<file path="config.mk">
export PLATFORM = asap7
export DESIGN_NAME = operand_fetch
export DESIGN_NICKNAME = d
export VERILOG_FILES = /design/src/rtl/operand_fetch.sv
export SDC_FILE = /design/constraint.sdc
export NUM_CORES = 2
export LEC_CHECK = 0
export ABC_CLOCK_PERIOD_IN_PS = 15880
export BUFFER_PORTS_ARGS = -buffer_cell BUFx4_ASAP7_75t_R
export CORE_ASPECT_RATIO = 0.7
export CORE_MARGIN = 2.5
export CORE_UTILIZATION = 60
export CORNER = WC
export DETAILED_ROUTE_END_ITERATION = 8
export PLACE_DENSITY = 0.79
export SLEW_MARGIN = 30
export SYNTH_ARGS = -nofsm -noshare
export SYNTH_HDL_FRONTEND = slang
export SYNTH_SLANG_ARGS = --single-unit
</file>
<file path="constraint.sdc">
# times in ps, capacitances in fF
create_clock -name clk -period 15880 [get_ports clk]
set_clock_uncertainty 15 [all_clocks]
set_input_delay 3176 -clock clk [delete_from_list [all_inputs] [get_ports clk]]
set_output_delay 3176 -clock clk [all_outputs]
set_load 1 [all_outputs]
</file>
<file path="src/rtl/operand_fetch.sv">
// operand_fetch: 32x32 register file feeding a one-entry registered operand stage toward the ALU.
// Optional feature macro OPERAND_FETCH_BYPASS_EN forwards a coincident writeback into captured operands.
module operand_fetch (
    input  logic        clk,
    input  logic        rst,
    input  logic        in_valid,
    output logic        in_ready,
    input  logic [4:0]  rs1_addr,
    input  logic [4:0]  rs2_addr,
    input  logic [2:0]  funct3,
    input  logic        we,
    input  logic [4:0]  waddr,
    input  logic [31:0] wdata,
    output logic [31:0] rs1,
    output logic [31:0] rs2,
    output logic [2:0]  sel,
    output logic        out_valid,
    input  logic        out_ready
);

    // Handshake: a transfer occurs at a rising edge where valid && ready on the same side;
    // in_ready = !out_valid || out_ready, so a drain and a capture may share one edge.
    logic [31:0] r_regs [32];
    logic [31:0] r_rs1;
    logic [31:0] r_rs2;
    logic [2:0]  r_sel;
    logic        r_out_valid;
    logic [4:0]  r_rs1_idx;
    logic [4:0]  r_rs2_idx;

    logic        w_capture;
    logic        w_write;
    logic        w_held;
    logic [31:0] w_op1;
    logic [31:0] w_op2;

    assign in_ready  = !r_out_valid || out_ready;
    assign w_capture = in_valid && in_ready;
    assign w_write   = we && (waddr != 5'd0);
    assign w_held    = r_out_valid && !out_ready;

    always_comb begin
        w_op1 = r_regs[rs1_addr];
        w_op2 = r_regs[rs2_addr];
`ifdef OPERAND_FETCH_BYPASS_EN
        if (w_write && (waddr == rs1_addr)) w_op1 = wdata;
        if (w_write && (waddr == rs2_addr)) w_op2 = wdata;
`endif
    end

    // x0 is cleared at reset and never written, so it always reads zero.
    always_ff @(posedge clk or posedge rst) begin
        if (rst) begin
            for (int i = 0; i < 32; i++) r_regs[i] <= 32'd0;
        end else if (w_write) begin
            r_regs[waddr] <= wdata;
        end
    end

    always_ff @(posedge clk or posedge rst) begin
        if (rst) begin
            r_rs1       <= 32'd0;
            r_rs2       <= 32'd0;
            r_sel       <= 3'd0;
            r_out_valid <= 1'b0;
            r_rs1_idx   <= 5'd0;
            r_rs2_idx   <= 5'd0;
        end else if (w_capture) begin
            r_rs1       <= w_op1;
            r_rs2       <= w_op2;
            r_sel       <= funct3;
            r_out_valid <= 1'b1;
            r_rs1_idx   <= rs1_addr;
            r_rs2_idx   <= rs2_addr;
        end else begin
            if (r_out_valid && out_ready) r_out_valid <= 1'b0;
            // A stalled operation must not go stale when its source register is rewritten.
            if (w_held && w_write && (waddr == r_rs1_idx)) r_rs1 <= wdata;
            if (w_held && w_write && (waddr == r_rs2_idx)) r_rs2 <= wdata;
        end
    end

    assign rs1       = r_rs1;
    assign rs2       = r_rs2;
    assign sel       = r_sel;
    assign out_valid = r_out_valid;

endmodule

</file>
==> qor.yml <==
outcome:
  result_of_the_run: "finished, final reports clean"
placed_design:
  detailedPlacementHpwl_um: 17100
  port_buffers: 123
  gp_congestion: 0.597
  post-place-ws_ps: 9378
layout:
  antenna_cells_inserted: 0
  post_route_cells_drive_above_1_share: 0.355
  area_growth_syn_to_layout_pct: 8.72
  ff_latch_area_um2: 406
  layout_net_count: 7932
  multi_input_comb_area_um2: 485
  filler_cell_count: 7837
drt:
  drt-pass1-iter-count: 5
  drtAntennaViolNets: 0
  viasPerCell: 9.13
  routed_wire_length_per_instance_um: 3.35
  wire_length_reported_by_the_detailed_router_um: 27500
  detail_route.drc_violations: 0
  drt_iter0_markers: 2628
  vias: 75100
sta:
  finalSetupTns_ps: 0
  number_of_pins_with_negative_max_slew_slack_in_the_final_report: 0
  period_needed_ps: 6504
  post_route_setup_slack_ps: 9376
  report.final.hold_viol_count: 0
  timing_worst_slew_pin_value_ps: 301
  slew-limit-headroom: 0.0592
  rsz_0062_raised_after_global_routing: "no"
  timing.final.setup_violations: 0
  max_freq_mhz: 154
  fin_crit_sh: 0.410
  hold_slack_ps: 78.8
yosys:
  largest_family_of_logic_cells_by_synthesized_area: "compound AO/OA/AOI/OAI gates"
  synth-xor-area-share: 0.00166
  yosys.area_share.simple: 0.179
  yosys_register_bits: 1070
  netlist_area_um2: 964
  synthesized_area_fraction_occupied_by_ao_oa_aoi_and_oai_cells: 0.322
  synth-warning-count: 1
  synth_adder_area_share: 0
  synth.yosys.seq_area_share: 0.421
  synth_area_per_cell_um2: 0.136
  synth_cell_types: 34
  synthDominantAreaCellType: "DFFASRHQNx1_ASAP7_75t_R"
  synthCells: 7089
  synth_top_area_share: 0.421
  ys_top_cells_by_area: "DFFASRHQNx1_ASAP7_75t_R (42%), OA21x2_ASAP7_75t_R (12%), NAND2x1_ASAP7_75t_R (11%)"
cts:
  post-cts-setup-buffers: 0
  clk_path_buf_depth: 3
  clk_transition_reported_paths_ps: 23
  insertion_delay_ps: 137
  cts-buffers-inserted: 55
  cts_max_level: 2
  ctsHoldBuffers: 0
  clock_tree_from_tritoncts: "done"
  post_cts_resized: 0
  numClockSinks: 1070
  clock-root-buffer: "BUFx16f_ASAP7_75t_R"
setup_path:
  crit_path_frequent_cell: "BUFx4_ASAP7_75t_R"
  timing.critical_path.arrival_ps: 3313
  critical_path.slowest_cell: "BUFx4_ASAP7_75t_R"
  worstSetupEndpointType: "output port"
  timing.critical_path.from: "out_ready"
  worst-path-max-fanout: 4
  crit_path_cell_trace: "BUFx4 -> NOR2x1 -> INVx2 -> BUFx4"
  crit_type: "in -> out"
  required_ps: 12689
  cpPeakStageDelay_ps: 46
  worst_path_dominant_cell_family: "buffers and inverters"
  worstReg2RegStart: "out_valid$_DFFE_PP0P_"
  critical_path.n_buffers_inverters: 3
  startpoint_kind_of_the_worst_setup_timing_path: "input port"
global_route:
  number_of_global_route_vias_before_repair: 62700
  grt_pass1_wl_um: 39400
  globalRoute.totalOverflow: 0
  grt_start_max_net_pins: 92
  grt_use_total: 0.156
floorplanning:
  die_width_um: 52.9
  die_h_um: 38.5
  io-pin-count: 124
  floorplan.initialDensity: 0.607
  die-area_um2: 2040
  fp-row-count: 123
  floorplan.core_area_um2: 1590
min_path:
  hold_class: "reg -> reg"
  timing.hold.worst.start: "r_regs[363]$_DFFE_PP0P_"
pwr:
  worst_ir_drop_vdd_uv: 183
  cellPowerDensity_nw_per_um2: 199
  p_leak_uw: 10.6
run:
  max_cap_viol_count: 0
[where the power goes]
part	total, uW	switching [uW]	internal, uW
logic	67.3	26.1	34.1
clock network	53.9	22.1	31.1
registers	88.1	10.4	74.7
total	209	58.6	140
[worst reg2reg max path, stage by stage, from the launching register on]
cell                     delay, ps
DFFASRHQNx1_ASAP7_75t_R         99
NOR2x1_ASAP7_75t_R              39
INVx2_ASAP7_75t_R               27
NAND2x1_ASAP7_75t_R             28
BUFx6f_ASAP7_75t_R              64
OR3x1_ASAP7_75t_R              142
BUFx2_ASAP7_75t_R              131
OAI21x1_ASAP7_75t_R             62
OA33x2_ASAP7_75t_R              65
[Yosys cell counts, drive strengths merged]
| library cell | instances |
|---|---|
| AND2 | 409 |
| AND3 | 24 |
| AND4 | 1 |
| AND5 | 2 |
| AO21 | 772 |
| AO22 | 61 |
| AO221 | 77 |
| AO32 | 9 |
| AOI21 | 28 |
| AOI211 | 24 |
| AOI22 | 44 |
| AOI221 | 45 |
| BUF | 729 |
| DFFASRHQN | 1070 |
| INV | 421 |
| NAND2 | 1206 |
| NOR2 | 103 |
| OA21 | 1156 |
| OA211 | 558 |
| OA33 | 60 |
| OAI21 | 65 |
| OR2 | 114 |
| OR3 | 25 |
| OR4 | 74 |
| OR5 | 1 |
| TIEHI | 1 |
| XOR2 | 10 |
[state kept, by name, summed over array words and instances, names as in the netlist]
register	cells
sel	3
rs2	32
r_rs2_idx	5
rs1	32
out_valid	1
r_rs1_idx	5
r_regs	992
[cells by family (layout without fill, tap and decap cells)]
logic type | after synthesis | count (layout)
buffers and inverters | 1150 | 908
AND/OR/NAND/NOR | 1959 | 1959
other | 1 | 1070
AO/OA/AOI/OAI | 2899 | 2899
flip-flops | 1070 | 1070
XOR/XNOR | 10 | 10
[cell type report]
cell class | count | area share
multi-input combinational | 4868 | 0.462
sequential | 1070 | 0.387
timing repair buffer | 391 | 0.0519
tie | 1070 | 0.0446
clock buffer | 83 | 0.0267
inverter | 421 | 0.0179
tap | 308 | 0.00856
clock inverter | 13 | 0.00131
[placed cells by master, fill, tap and decap left out, drive strengths merged, types with 45 or more instances in the layout]
cell type  synthesis  layout
DFFASRHQN       1070    1070
BUF              729     474
OA33              60      60
AO221             77      77
OR4               74      74
TIEHI              1    1070
NAND2           1206    1206
OA211            558     558
AND2             409     409
OAI21             65      65
AOI221            45      45
INV              421     433
OA21            1156    1156
NOR2             103     103
OR2              114     114
AO22              61      61
AO21             772     772
[worst paths after layout]
path,end,slack (ps),cells after the start
setup / recovery,in_ready,9376,4
hold / removal,r_regs[363]$_DFFE_PP0P_,79,1
setup reg to reg,rs2[24]$_DFFE_PP0P_,15191,8
hold reg to reg,r_regs[363]$_DFFE_PP0P_,79,1
max in group asynchronous,r_regs[456]$_DFFE_PP0P_,11957,11
min in group asynchronous,r_regs[539]$_DFFE_PP0P_,3077,2
[per-stage QoR]
| stage | util | power [uW] | instance area, um2 | cells |
|---|---|---|---|---|
| after global routing | 0.660 | 214 | 1050 | 8224 |
| after detailed placement | 0.629 | 154 | 999 | 8044 |
| after floorplan | - | 151 | 1010 | 8158 |
| after global placement | 0.624 | 152 | 992 | 8000 |
| final | 0.660 | 209 | 1050 | 8224 |
| after CTS | 0.647 | 206 | 1030 | 8140 |
[layer usage]
| layer | wire (um) | GRT usage | vias up |
|---|---|---|---|
| M1 | - | - | 24900 |
| M2 | 8100 | 0.371 | 41200 |
| M3 | 12800 | 0.304 | 8266 |
| M4 | 5670 | 0.0575 | 668 |
| M5 | 852 | 0.0304 | 43 |
| M6 | 86 | 0.00351 | 0 |
| M7 | 0 | 0 | - |
(Power assumes the default switching activity.)
